<file path="config.mk">
export PLATFORM = ihp-sg13g2
export DESIGN_NAME = micro_run_ctrl
export DESIGN_NICKNAME = d
export VERILOG_FILES = /design/src/rtl/micro_pkg.sv /design/src/rtl/micro_step_gen.sv /design/src/rtl/micro_run_ctrl.sv
export SDC_FILE = /design/constraint.sdc
export NUM_CORES = 1
export LEC_CHECK = 0
export BUFFER_PORTS_ARGS = -buffer_cell sg13g2_buf_4
export CAP_MARGIN = 20
export CORE_MARGIN = 20
export CORE_UTILIZATION = 26
export CTS_CLUSTER_SIZE = 7
export DETAILED_ROUTE_END_ITERATION = 8
export PLACE_DENSITY = 0.44
export SYNTH_ARGS = -nofsm -noshare
export SYNTH_HDL_FRONTEND = slang
export SYNTH_SLANG_ARGS = --single-unit
</file>
<file path="constraint.sdc">
create_clock -name clk -period 3.5 [get_ports clk]
set_clock_uncertainty 0.15 [all_clocks]
set_input_delay 0.35 -clock clk [delete_from_list [all_inputs] [get_ports clk]]
set_output_delay 0.35 -clock clk [all_outputs]
set_load 0.05 [all_outputs]
</file>
<file path="src/rtl/micro_pkg.sv">
// Shared types and defaults for the micro core run controller.
package micro_pkg;

  localparam int                WIDTH_DEF          = 16;
  localparam int                IRAM_ADDR_BITS_DEF = 8;
  localparam logic [15:0]       HALT_INSTR_DEF     = 16'hC000;

  typedef enum logic [2:0] {
    IDLE = 3'd0,
    LOAD = 3'd1,
    RST  = 3'd2,
    RUN  = 3'd3,
    STEP = 3'd4,
    HALT = 3'd5
  } state_t;

  // States in which the core is held in reset.
  function automatic logic holds_reset(input state_t s);
    return (s == IDLE) || (s == LOAD) || (s == RST);
  endfunction

endpackage

</file>
<file path="src/rtl/micro_step_gen.sv">
// PCenable pulse generator: RUN-mode divider, STEP-mode edge detect, and
// suppression of a due pulse on a stop condition or forced halt.
module micro_step_gen
  import micro_pkg::*;
#(
  parameter int STEP_DIV = 3
) (
  input  logic clk,
  input  logic rst_n,
  input  logic run_en,
  input  logic step_en,
  input  logic step_req,
  input  logic stop_cond,
  input  logic force_stop,
  output logic pc_enable,
  output logic fire,
  output logic halt_hit
);

  localparam int DIV_W = (STEP_DIV > 1) ? $clog2(STEP_DIV) : 1;

  logic [DIV_W-1:0] div_q;
  logic             step_d1;
  logic             pending;
  logic             div_wrap;
  logic             rise;
  logic             due;

  assign div_wrap = (div_q == DIV_W'(STEP_DIV - 1));
  assign rise     = step_req & ~step_d1;
  assign due      = (run_en & div_wrap) | (step_en & pending);
  assign fire     = due & ~stop_cond & ~force_stop;
  assign halt_hit = due & stop_cond;

  always_ff @(posedge clk or negedge rst_n) begin
    if (!rst_n) begin
      div_q     <= '0;
      step_d1   <= 1'b0;
      pending   <= 1'b0;
      pc_enable <= 1'b0;
    end else begin
      // NOTE: non-blocking assignments so every flop samples pre-edge values;
      // blocking here would let div_q/pending ordering leak into each other.
      step_d1   <= step_req;
      pc_enable <= fire;
      if (!run_en || div_wrap) div_q <= '0;
      else                     div_q <= div_q + DIV_W'(1);
      // A new edge is taken only when no pulse is pending or on the wire.
      if (!step_en || due)                         pending <= 1'b0;
      else if (rise && !pending && !pc_enable)     pending <= 1'b1;
    end
  end

endmodule

</file>
<file path="src/rtl/micro_run_ctrl.sv">
// Run controller for the micro core: IRAM image loader plus reset/run/step/halt
// sequencing. Defining MICRO_RUN_CTRL_BKPT_EN adds a PC breakpoint compare.
module micro_run_ctrl
  import micro_pkg::*;
#(
  parameter int               WIDTH          = WIDTH_DEF,
  parameter int               IRAM_ADDR_BITS = IRAM_ADDR_BITS_DEF,
  parameter int               STEP_DIV       = 3,
  parameter int               RST_CYCLES     = 2,
  parameter logic [WIDTH-1:0] HALT_INSTR     = WIDTH'(HALT_INSTR_DEF)
) (
  input  logic                      clk,
  input  logic                      reset_n,
  input  logic                      start_load,
  input  logic                      start_run,
  input  logic                      mode_step,
  input  logic                      step_req,
  input  logic                      halt_req,
  input  logic                      ld_valid,
  output logic                      ld_ready,
  input  logic [WIDTH-1:0]          ld_data,
  input  logic                      ld_last,
  output logic [IRAM_ADDR_BITS-1:0] iram_wa,
  output logic                      iram_wen,
  output logic [WIDTH-1:0]          iram_din,
  output logic                      micro_reset,
  output logic                      pc_enable,
  input  logic [IRAM_ADDR_BITS-1:0] mon_pc,
  input  logic [WIDTH-1:0]          mon_instr,
  output logic [2:0]                state_o,
  output logic                      halted,
  output logic                      load_err,
`ifdef MICRO_RUN_CTRL_BKPT_EN
  input  logic                      bkpt_en,
  input  logic [IRAM_ADDR_BITS-1:0] bkpt_addr,
`endif
  output logic [31:0]               instr_count
);

  localparam int RC_W = (RST_CYCLES > 1) ? $clog2(RST_CYCLES) : 1;

  logic [1:0]                rst_sync;
  logic                      rst_n;
  state_t                    state, state_nx;
  logic [IRAM_ADDR_BITS-1:0] addr_q;
  logic [RC_W-1:0]           rst_cnt;
  logic                      accept, addr_full, rst_done;
  logic                      load_start, run_start;
  logic                      run_en, step_en, stop_cond, fire, halt_hit;

  // Reset asserts asynchronously but is released two clocks after reset_n rises.
  always_ff @(posedge clk or negedge reset_n) begin
    if (!reset_n) rst_sync <= 2'b00;
    else          rst_sync <= {rst_sync[0], 1'b1};
  end
  assign rst_n = rst_sync[1];

  assign accept     = ld_valid & ld_ready;
  assign addr_full  = &addr_q;
  assign rst_done   = (rst_cnt == RC_W'(RST_CYCLES - 1));
  assign load_start = (state != LOAD) && (state_nx == LOAD);
  assign run_start  = (state != RST) && (state_nx == RST);
  assign run_en     = (state == RUN) & ~mode_step;
  assign step_en    = (state == STEP) & mode_step;
  assign state_o    = state;

  always_comb begin
    // NOTE: default first so every path assigns state_nx and no latch is inferred.
    state_nx = state;
    unique case (state)
      IDLE, HALT: begin
        if (start_load)     state_nx = LOAD;
        else if (start_run) state_nx = RST;
      end
      LOAD: begin
        if (accept && ld_last)        state_nx = RST;
        else if (accept && addr_full) state_nx = IDLE;
      end
      RST:  if (rst_done) state_nx = mode_step ? STEP : RUN;
      RUN:  if (halt_req || halt_hit) state_nx = HALT;
            else if (mode_step)       state_nx = STEP;
      STEP: if (halt_req || halt_hit) state_nx = HALT;
            else if (!mode_step)      state_nx = RUN;
      default: state_nx = IDLE;
    endcase
  end

  always_ff @(posedge clk or negedge rst_n) begin
    if (!rst_n) begin
      state       <= IDLE;
      micro_reset <= 1'b1;
      ld_ready    <= 1'b0;
      halted      <= 1'b0;
      rst_cnt     <= '0;
    end else begin
      state       <= state_nx;
      micro_reset <= holds_reset(state_nx);
      ld_ready    <= (state_nx == LOAD);
      halted      <= (state_nx == HALT);
      rst_cnt     <= (state == RST) ? rst_cnt + RC_W'(1) : '0;
    end
  end

  always_ff @(posedge clk or negedge rst_n) begin
    if (!rst_n) begin
      addr_q   <= '0;
      iram_wen <= 1'b0;
      iram_wa  <= '0;
      iram_din <= '0;
      load_err <= 1'b0;
    end else begin
      iram_wen <= accept;
      if (load_start) begin
        addr_q   <= '0;
        load_err <= 1'b0;
      end else if (accept) begin
        iram_wa  <= addr_q;
        iram_din <= ld_data;
        // The last IRAM slot is written but the address never wraps.
        if (addr_full) begin
          if (!ld_last) load_err <= 1'b1;
        end else begin
          addr_q <= addr_q + IRAM_ADDR_BITS'(1);
        end
      end
    end
  end

  always_ff @(posedge clk or negedge rst_n) begin
    if (!rst_n)                      instr_count <= '0;
    else if (run_start)              instr_count <= '0;
    else if (fire && !(&instr_count)) instr_count <= instr_count + 32'd1;
  end

`ifdef MICRO_RUN_CTRL_BKPT_EN
  // The first pulse after RST never breaks, so a restart can leave bkpt_addr.
  logic first_pulse;
  always_ff @(posedge clk or negedge rst_n) begin
    if (!rst_n)             first_pulse <= 1'b1;
    else if (state == RST)  first_pulse <= 1'b1;
    else if (fire)          first_pulse <= 1'b0;
  end
  assign stop_cond = (mon_instr == HALT_INSTR) |
                     (bkpt_en & (mon_pc == bkpt_addr) & ~first_pulse);
`else
  logic unused_mon_pc;
  assign unused_mon_pc = ^mon_pc;
  assign stop_cond     = (mon_instr == HALT_INSTR);
`endif

  micro_step_gen #(
    .STEP_DIV (STEP_DIV)
  ) u_step_gen (
    .clk        (clk),
    .rst_n      (rst_n),
    .run_en     (run_en),
    .step_en    (step_en),
    .step_req   (step_req),
    .stop_cond  (stop_cond),
    .force_stop (halt_req),
    .pc_enable  (pc_enable),
    .fire       (fire),
    .halt_hit   (halt_hit)
  );

endmodule
</file>
Word level (Yosys, flattened, before mapping)
Cells that the tools add are included.
- register bits: 80
- input bits: 49
- output and inout bits: 65
- word-level logic and storage cells: 102
- add/subtract/negate cells: 4
- eq/ne operators: 14
- mux-type cells: 24
- bitwise operators: 15
- reduce and logical (&&, ||, !) cells: 29
- operators by type and width (operator ; number):
    2-to-1 mux 32 bit ; 2
    adder 32 x 1 -> 32 bit (second input constant) ; 1
    AND reduction 32 bit ; 1
    2-to-1 mux 3 bit ; 10
    2-to-1 mux 8 bit ; 3
    equality test 16 bit (second input constant) ; 1
    one-hot mux 3 bit (5 select lines) ; 1
    AND 1 bit ; 9
    equality test 3 x 2 -> 1 bit (second input constant) ; 3
    equality test 3 bit (second input constant) ; 3
    adder 8 x 1 -> 8 bit (second input constant) ; 1
    AND reduction 8 bit ; 1
    nonzero test 2 bit ; 4
    logical AND 1 bit ; 7
    2-to-1 mux 1 bit ; 7
    equality test 3 x 1 -> 1 bit (second input constant) ; 2
    zero test 3 bit ; 2
    zero test 1 bit ; 5
    logical OR 1 bit ; 5
    NOT 1 bit ; 5
    inequality test 2 x 1 -> 1 bit (second input constant) ; 2
    AND reduction 2 bit ; 2
    inequality test 3 x 1 -> 1 bit (second input constant) ; 1
    inequality test 3 x 2 -> 1 bit (second input constant) ; 1
    other kinds (7) ; 7

Longest topological paths before layout
Gate-level depths: netlist (run 1).
- depth after elaboration: 12
- depth in mapped cells: 11
- depth with buffers taken out: 9

Modules after synthesis
From an unflattened synthesis (run 1), not the netlist that was laid out.
- cell total of the unflattened synthesis: 346
- area, all modules: 6756.8 um2
- by module, submodules not included (module ; instances ; cells an instance ; area each (um2) ; seq. area each (um2)):
    micro_run_ctrl ; 1 ; 328 ; 6393.9 ; 3674.2
    micro_step_gen ; 1 ; 18 ; 362.9 ; 244.9

Worst setup path after synthesis (run 1)
No wires, ideal clock.
- path kind: register to register
- start point: register instr_count[0]
- end point: register instr_count[4]
- setup time: 0.133 ns
- arrival time: 1.645 ns
- data required time: 3.217 ns
- path slack: 1.572 ns
- cell stages (with the launch flop): 12
- buffers on the path: 4
- period minus slack after synthesis: 1.928 ns
- cells stage by stage: dfrbpq_1 and4_1 buf_8 and4_1 buf_8 nand4_1 o21ai_1 buf_4 and2_2 buf_8 o21ai_1 o21ai_1
- cells in the longest elaborated chain, start to end: 4
- elaborated cells on any way between the ends: 7
- classes of those cells: add/sub (1); mux (2); reduce/logical (4)
- ends and longest elaborated chain (element ; line ; text):
    from (decl) ; micro_run_ctrl.sv:37 ; output logic [31:0] instr_count
    from (signal assigned) ; micro_run_ctrl.sv:132 ; else if (fire && !(&instr_count)) instr_count <= instr_count + 32'd1;
    branches (longest 4 deep; another with adder 32 x 1 -> 32 bit) ; n/a ;
Several ways; the timed one is not identified. The select of a mux whose other input is x is not followed.
A chain may end at the register's enable or synchronous reset.

Worst setup path in the final report (run 1)
- start point: register instr_count[2]
- end point: register instr_count[7]
Same word-level chain as after synthesis.

==> impl_metrics.tcl, run 1 <==
set metrics [dict create \
    final_hold_viol_count 0 \
    vias 2989 \
    ys_seq_elements 80 \
    grt_pass1_vias 3198 \
    cts_sinks 80 \
    antenna_found_initial 0 \
    clk_pin_slew_ns 0.03 \
    areaGrowthSynthToFinish_pct 31.8 \
    finalCritPeriodShare_pct 66.1 \
    gp_congestion 0.518 \
    hold_path_class "reg2reg" \
    crit_fanout 8 \
    nFillCells 1648 \
    numCtsBuffers 17 \
    die_y_um 204 \
    synth_nets 418 \
    wl_per_cell_um 29.7 \
    netlist_area_um2 7000 \
    peakVddDrop_mv 3.16 \
    slew_headroom_pct 86.7 \
    hpwl_mm 11.7 \
    grt_start_max_net_pins 17 \
    vias_per_cell 5.97 \
    cts_tree "built" \
    fin_tns_setup_ns 0 \
    grt_overflow_total 0 \
    end_kind "flop" \
    rows 42 \
    busiest_layer "Metal2" \
    postCtsHoldBufs 1 \
    grt_use_metal4_pct 0 \
    crit_type "reg2reg" \
    postCtsSetupRepairBufs 0 \
    worstPathArrival_ns 2.33 \
    place_area_um2 8460 \
    layout_commonest_cell "buf_4" \
    required_ns 3.52 \
    setup_viol 0 \
    h-tree-depth 4 \
    pin_count 114 \
    status "complete, but fails checks" \
    drv_fanout 1 \
    finalCriticalPeriod_ns 2.31 \
    stdcell_area_um2 9220 \
    drtIter0Drc 86 \
    grt_setup_unrepaired "false" \
    synth.avg_cell_area_um2 19.0 \
    dp_slack_ns 1.17 \
    wirelength_mm 14.9 \
    p_leak_nw 1120 \
    n_antenna_cell 0 \
    fin_hold_ws_ns 0.0456 \
    dr.pass1.iters 4 \
    yosysWarnings 1 \
    die_width_um 204 \
    final_max_slew_viol_count 0 \
    power_density_nw_per_um2 355 \
    port_buffers 105 \
    metal2_usage_pct 11.4 \
    cts_root_buffer "buf_8" \
    n_tap_cell 0 \
    num-nets-final 552 \
    route.detailed.drc 0 \
    initial_core_util_pct 26.9 \
    violations "max-fanout violations" \
    yosys.cell_types.count 36 \
    setup_ws_ns 1.19 \
    grt_usage_pct 4.87 \
    clockBufferDepth 2 \
    final_cell_mix "buf_4, dfrbpq_1, nor2_1" \
    clkLatencyLatePin_ns 0.30 \
    fmax_mhz 432 \
    syn_inst 369 \
    metal3_usage_pct 8.43 \
    core_region_area_um2 26000 \
    yosysSeqAreaShare_pct 56.0 \
    worstMarginPinSlew_ns 0.334 \
    setup.worst_path.start_class "flop" \
    die_area_um2 41600 \
    postRouteAntennaNets 0 \
    post_cts_resized 0 \
    layout-drive-gt1-share_pct 26.7 \
    cap_violations 0 \
    grt_pass1_wl_mm 22.7 \
]
-- synthesized netlist by cell type, drive strengths merged --
library cell  instances  area share, %
nor4                  9            1.7
nor3                 11            1.6
o21ai                22            2.9
mux2                 24            6.2
and3                  1           0.18
inv                  18            1.4
and4                  7            1.5
a21o                  5           0.91
nand2                30            3.2
buf                  12            3.1
or3                   2           0.36
nand4                11            1.7
nor2                 42            4.4
a22oi                 3           0.47
and2                  7           0.93
xnor2                16            3.3
dfrbpq               80             56
or2                   4           0.54
tiehi                 1           0.10
nand2b                7           0.91
nand3                20            2.6
a221oi                2           0.41
nand3b                3           0.54
xor2                  9            1.9
a21oi                16            2.2
nor2b                 7           0.96
-- final timing paths --
check                                from             endpoint  slack [ns]  depth (start not counted)
max in group asynchronous     rst_sync[1]  u_step_gen.div_q[1]        2.15                          3
hold reg to reg               rst_sync[0]          rst_sync[1]        0.05                          0
hold / removal                rst_sync[0]          rst_sync[1]        0.05                          0
min in group asynchronous         reset_n          rst_sync[1]        0.08                          1
setup reg to reg           instr_count[2]       instr_count[7]        1.19                          9
setup / recovery           instr_count[2]       instr_count[7]        1.19                          9
-- registers in the layout, summed over array words and instances (netlist names) --
register,cells
addr_q,8
halted,1
instr_count,32
iram_din,16
iram_wa,8
iram_wen,1
ld_ready,1
load_err,1
micro_reset,1
rst_cnt,1
rst_sync,2
state_o,3
u_step_gen.div_q,2
u_step_gen.pc_enable,1
u_step_gen.pending,1
u_step_gen.step_d1,1
-- per-layer routing --
metal   vias up  part of all wire (%)  wire length (um)
Metal2     1363                    52              7780
Metal4        0                  0.44                65
Metal3       22                    47              7020
Metal1     1604                     -                 -
Metal5        -                     0                 0
-- per-stage QoR --
stage	power [mW]	instances	utilization (%)
final	3.28	501	35.5
after global routing	3.41	501	35.5
after CTS	3.32	501	35.5
after detailed placement	2.33	483	32.6
after global placement	2.33	483	32.6
after floorplan	2.06	369	-
-- cells by family after synthesis --
kind of cell	count (synthesis)	synth area share, %
AOI/OAI and AO/OA	48	6.87
xor gates and xnor gates	25	5.19
buffers and inverters	30	4.51
DFF	80	56.0
muxes	24	6.22
other	1	0.104
and+or+nand+nor	161	21.1
-- critical path: stages (launching register included) --
cell and delay (ns):
dfrbpq_1 0.23, and4_1 0.29, and4_1 0.30, nand4_1 0.20, o21ai_1 0.33, buf_1 0.23, buf_1 0.20, or2_2 0.13
nor2b_1 0.09, a21oi_1 0.04
-- cell type report --
cell class / count / area [um^2] / share of cell area (%)
clock buffer: 17 / 749 / 8.12
inverter: 18 / 99.8 / 1.08
multi-input combinational: 258 / 2760 / 29.9
sequential: 80 / 3920 / 42.5
tie: 1 / 7.26 / 0.0787
timing repair buffer: 127 / 1690 / 18.4
-- where the power goes --
part	total [mW]	internal, mW	switching (mW)
sequential	1.52	1.46	0.0655
combinational	0.780	0.326	0.454
clock	0.977	0.683	0.293
Note: power is estimated with default switching activity, not from simulation.
==> inputs of run 2 (changes only) <==
- ABC_AREA: unset -> 1
- PLACE_DENSITY: 0.44 -> 0.46
- clock period: 3.5 -> 2 ns (I/O delays scaled with it)
==> impl_metrics.tcl, run 2 <==
set metrics [dict create \
    fmax_mhz 384 \
    rrSetupSlack_ns -0.61 \
    largest_registers "instr_count: 32 flops, iram_din: 16 flops" \
    required_ns 2.02 \
    clkLatencyLatePin_ns 0.29 \
    ys_seq_elements 80 \
    worstPathArrival_ns 2.63 \
    worstMarginPinSlew_ns 0.249 \
    multi_input_area_um2 2660 \
    p_sw_share_pct 25.6 \
    die_width_um 203 \
    core_region_area_um2 25800 \
    hpwl_mm 12.2 \
    layout_commonest_cell "buf_4" \
    worstSetupEndpoint "instr_count[23]" \
    cap_violations 0 \
    cts_sinks 80 \
    synth.largest_area_cell "dfrbpq_1" \
    synth_nets 467 \
    dr.pass1.iters 4 \
    finalCriticalPeriod_ns 2.61 \
    stdcell_count 652 \
    crit_type "reg2reg" \
    slew_headroom_pct 90.1 \
    rows 42 \
    gp_congestion 0.507 \
    cts_root_buffer "buf_8" \
    postRouteAntennaNets 0 \
    setup_ws_ns -0.606 \
    setup_viol 32 \
    port_buffers 105 \
    final_max_slew_viol_count 0 \
    end_kind "flop" \
    cts_tree "built" \
    grt_usage_pct 5.23 \
    drv_fanout 1 \
    status "complete, but fails checks" \
    pin_count 114 \
    yosysMostFrequentCell "dfrbpq_1" \
    r2r-end "instr_count[23]" \
    initial_core_util_pct 26.8 \
    r2r-start "instr_count[0]" \
    yosysSeqAreaShare_pct 56.7 \
    syn_inst 418 \
    rr_worst_depth 23 \
    numCtsBuffers 17 \
    layout-drive-gt1-share_pct 30.1 \
    crit_fanout 3 \
    p_int_mw 4.50 \
    power_density_nw_per_um2 570 \
    violations "max-fanout violations, negative setup slack" \
    grt_pass1_wl_mm 24.6 \
    critPathMostFrequentCell "buf_1" \
    wl_metal3_mm 6.81 \
    startpoint "instr_count[0]" \
    final_cell_mix "buf_4, buf_1, dfrbpq_1" \
    final_hold_viol_count 0 \
    power_frac_clock_pct 28.1 \
    fin_tns_setup_ns -18.21 \
    hold_path_class "in2reg" \
    highest_layer "Metal4" \
    yosys.cell_types.count 28 \
    cp_slowest_cell "dfrbpq_2" \
    grt_start_max_net_pins 17 \
    wl_metal2_mm 8.72 \
    wl_metal4_um 184 \
    vias 3450 \
    clockBufferDepth 2 \
    cp_num_buf_inv 11 \
    die_y_um 203 \
    grt_setup_unrepaired "true" \
    cpLargestDelayFamily "simple AND/OR/NAND/NOR gates" \
    dpl.cell_count 592 \
    crit_chain "nand2_2, nor3_2, nand4_1, nor3_2, nand4_1, buf_2, nor3_2, nand4_1, nor3_2, nand4_1, buf_1, buf_1, buf_1, buf_1, buf_1, buf_1, buf_1, buf_1, buf_1, buf_1, nor3_1, nand2_2, a21oi_1" \
    finalCritPeriodShare_pct 130 \
    drtIter0Drc 132 \
    stdcell_area_um2 10600 \
    yosysWarnings 1 \
    h-tree-depth 4 \
    wl_per_cell_um 24.1 \
    comb_power_share_pct 26.8 \
    vias_per_cell 5.29 \
    peakVddDrop_mv 8.00 \
    synthTopCellsByArea "dfrbpq_1, nand2_1, mux2_1, nor2_1, inv_1" \
    min_path_cells 3 \
    num-nets-final 703 \
    nFillCells 1591 \
    clk_pin_slew_ns 0.03 \
    place_area_um2 9010 \
    synth_common_cells "dfrbpq_1, nand2_1, inv_1, nor2_1, nand3_1" \
    yosys.area.top_type_share_pct 56.7 \
    slowest_delay_ns 0.19 \
    setup.worst_path.start_class "flop" \
    route.detailed.drc 0 \
    grt_pass1_vias 3704 \
    regMostFlops "instr_count" \
    grt_overflow_total 0 \
    areaGrowthSynthToFinish_pct 53.4 \
    seqPwrFrac_pct 45.1 \
    die_area_um2 41200 \
    p_leak_nw 1040 \
    ys.flop_type "dfrbpq_1" \
    register_area_um2 3930 \
    crit_cells 23 \
    largest_reg_flops 32 \
    p_sw_mw 1.54 \
    antenna_found_initial 0 \
    n_antenna_cell 0 \
    wirelength_mm 15.7 \
    n_tap_cell 0 \
    synth.avg_cell_area_um2 16.5 \
    netlist_area_um2 6910 \
]
## run 2: changes by cell type in the layout (fill, tap and decap cells not counted), moves of 10 or more
cell | previous run | this run
buf_1 | 21 | 82
inv_1 | 17 | 49
nand2_2 | 2 | 23
dlygate4sd3_1 | 1 | 20
nand2_1 | 28 | 47
o21ai_1 | 22 | 9
xnor2_1 | 16 | 5
buf_2 | 0 | 10
## run 2: through the flow
step	setup WS [ns]	total power, mW	hold WS, ns	util, %
2_1_floorplan	-1.12	3.66	0.0336	-
3_3_place_gp	-0.555	4.28	0.0345	34.9
3_5_place_dp	-0.683	4.28	0.0342	34.9
4_1_cts	-0.655	6.04	0.0118	39.7
5_1_grt	-0.902	6.30	0.0126	41.1
6_report	-0.606	6.04	0.0241	41.1
## run 2: final cells by class
cell class,count,share of cell area [%]
clock buffers,17,7.07
inverters,56,3.10
multi-input cells,267,25.1
flip-flops and latches,80,37.1
tie cells,1,0.0684
repair buffers,231,27.6
## run 2: worst min-delay path by stage
| stage | startpoint | endpoint |
|---|---|---|
| 6_report | ld_valid | iram_wen |
| 5_1_grt | ld_valid | iram_wen |
| 4_1_cts | ld_valid | iram_wen |
| 3_5_place_dp | rst_sync[0] | rst_sync[1] |
| 3_3_place_gp | rst_sync[0] | rst_sync[1] |
| 2_1_floorplan | rst_sync[0] | rst_sync[1] |
## run 2: power groups by stage
| stage | Sequential (mW) | Combinational (mW) | Clock [mW] |
|---|---|---|---|
| 6_report | 2.72 | 1.62 | 1.70 |
| 5_1_grt | 2.75 | 1.74 | 1.80 |
| 4_1_cts | 2.72 | 1.58 | 1.74 |
| 3_5_place_dp | 2.74 | 1.55 | 0 |
| 3_3_place_gp | 2.74 | 1.54 | 0 |
| 2_1_floorplan | 3.18 | 0.477 | 0 |
## run 2: logic make-up after synthesis
logic type | share of synthesized area (%)
flip-flops | 56.7
AO/OA/AOI/OAI | 4.83
AND/OR/NAND/NOR | 25.5
other | 0.105
XOR/XNOR | 1.68
buffers and inverters | 6.53
multiplexers | 4.72
## run 2: metal layers
metal / vias to the layer above / GRT usage [%]
Metal1: 1906 / -
Metal3: 26 / 8.63
Metal2: 1518 / 12.7
Metal4: 0 / 0
Metal5: - / 0
## run 2: what timing repair did
item                                   CTS  global route
setup buffers                           28            17
pin swaps                                0             9
setup endpoints to repair               32            64
endpoints found under the hold margin   24             0
resized for setup                       20            43
hold buffers                            21             0
## run 2: worst min-delay path, delay by kind of cell
family	cells	cell delay, ns
and+or+nand+nor	1	0.08
buffers and inverters	2	0.14
==> inputs of run 3 (changes only) <==
- PLACE_DENSITY: 0.46 -> 0.44
- REMOVE_ABC_BUFFERS: unset -> 1
- clock period: 2 -> 2.4 ns (I/O delays scaled with it)
==> impl_metrics.tcl, run 3 (synthesis results as in run 2) <==
set metrics [dict create \
    setup_ws_ns -0.186 \
    rows 42 \
    hold_path_class "in2reg" \
    postRouteAntennaNets 0 \
    clockBufferDepth 2 \
    dp_slack_ns -0.155 \
    final_cell_mix "buf_4, dfrbpq_1, buf_1" \
    grt_overflow_total 0 \
    cap_violations 0 \
    grt_usage_pct 5.27 \
    initial_core_util_pct 26.8 \
    hpwl_mm 12.2 \
    worstPathArrival_ns 2.62 \
    finalCritPeriodShare_pct 108 \
    gp_congestion 0.521 \
    route.detailed.drc 0 \
    num-nets-final 669 \
    rr_worst_depth 18 \
    wl_per_cell_um 25.1 \
    setup.worst_path.start_class "flop" \
    cts_tree "built" \
    crit_fanout 8 \
    register_area_um2 3920 \
    cts_root_buffer "buf_8" \
    setup_viol 31 \
    cts_sinks 80 \
    layout-drive-gt1-share_pct 29.3 \
    die_y_um 203 \
    worstMarginPinSlew_ns 0.259 \
    grt_setup_unrepaired "true" \
    pin_count 114 \
    port_buffers 105 \
    fmax_mhz 387 \
    largest_reg_flops 32 \
    n_antenna_cell 0 \
    min_path_cells 3 \
    n_tap_cell 0 \
    stdcell_count 618 \
    power_density_nw_per_um2 486 \
    clk_pin_slew_ns 0.03 \
    vias_per_cell 5.47 \
    multi_input_area_um2 2670 \
    crit_type "reg2reg" \
    finalCriticalPeriod_ns 2.59 \
    rrSetupSlack_ns -0.19 \
    layout_commonest_cell "buf_4" \
    required_ns 2.43 \
    worstHoldEndpoint "iram_wen" \
    status "complete, but fails checks" \
    antenna_found_initial 0 \
    peakVddDrop_mv 8.74 \
    final_hold_viol_count 0 \
    areaGrowthSynthToFinish_pct 47.0 \
    postLayoutCoreUtil_pct 39.4 \
    r2r-end "instr_count[3]" \
    drtIter0Drc 109 \
    grt_pass1_vias 3649 \
    h-tree-depth 4 \
    grt_pass1_wl_mm 24.9 \
    violations "max-fanout violations, negative setup slack" \
    core_region_area_um2 25800 \
    min_from "ld_valid" \
    regMostFlops "instr_count" \
    die_width_um 203 \
    wirelength_mm 15.5 \
    p_leak_nw 1060 \
    dpl.cell_count 567 \
    r2r-start "instr_count[0]" \
    grt_start_max_net_pins 17 \
    drv_fanout 1 \
    largest_registers "instr_count: 32 flops, iram_din: 16 flops" \
    clkLatencyLatePin_ns 0.29 \
    numCtsBuffers 17 \
    end_kind "flop" \
    p_total_mw 4.94 \
    die_area_um2 41200 \
    slew_headroom_pct 89.7 \
    final_max_slew_viol_count 0 \
    nFillCells 1614 \
    dr.pass1.iters 4 \
    vias 3382 \
]
run 3: cell count changes in the layout (fill, tap and decap cells not counted), moves of 4 or more:
cell and delta:
inv_2 -4, inv_1 +5, dfrbpq_2 -5, nand2_2 +4, dfrbpq_1 +5, nand2_1 -4
buf_2 -4, buf_1 -23
run 3: through the flow:
step | hold WS, ns | setup TNS (ns) | area, um^2
after floorplan | 0.0336 | -56.12 | 6770
after global placement | 0.0374 | -1.76 | 8800
after detailed placement | 0.0396 | -4.22 | 8800
after CTS | 0.0207 | -4.42 | 10100
after global routing | 0.0345 | -14.16 | 10200
final | 0.0327 | -4.95 | 10200
run 3: layout make-up:
class / instances / share of cell area (%)
multi-input cells: 267 / 26.3
clock buffers: 17 / 7.37
repair buffers: 197 / 24.7
tie cells: 1 / 0.0714
flip-flops and latches: 80 / 38.6
inverters: 56 / 3.03
run 3: routing by layer:
metal   up-vias  wire (um)  global-route usage, %
Metal1     1839          -                      -
Metal2     1518       8600                   13.1
Metal3       25       6860                   8.45
Metal4        0         85                      0
Metal5        -          0                      0
run 3: repair_timing:
item | in CTS | in global routing
pin swaps | 1 | 2
endpoints found under the setup margin | 31 | 47
hold buffers | 18 | 0
setup buffers | 16 | 4
gates resized for setup | 30 | 14
endpoints found under the hold margin | 20 | 0
run 3: where the power goes:
part	switching, mW	internal [mW]
registers	0.0992	2.18
logic	0.735	0.499
clock network	0.430	0.996
run 3: how the worst max path moves through the flow:
stage | start | endpoint
floorplan | instr_count[0] | instr_count[13]
global placement | instr_count[0] | instr_count[8]
detailed placement | instr_count[0] | instr_count[15]
CTS | instr_count[1] | instr_count[30]
global route | instr_count[1] | instr_count[11]
finish | instr_count[0] | instr_count[3]
run 3: worst max-delay path, cell delays in order (launching register included):
cell and delay (ns):
dfrbpq_2 0.19, nand2_2 0.06, nor3_2 0.09, nand4_1 0.16
nor3_2 0.11, nand4_1 0.17, nor3_2 0.12, nand4_1 0.17
nor3_2 0.11, nand4_1 0.17, nor3_2 0.13, nand4_1 0.17
nor3_2 0.11, nand4_1 0.12, buf_4 0.11, nand2_2 0.10
buf_8 0.12, nand3_1 0.09, nand2_2 0.04
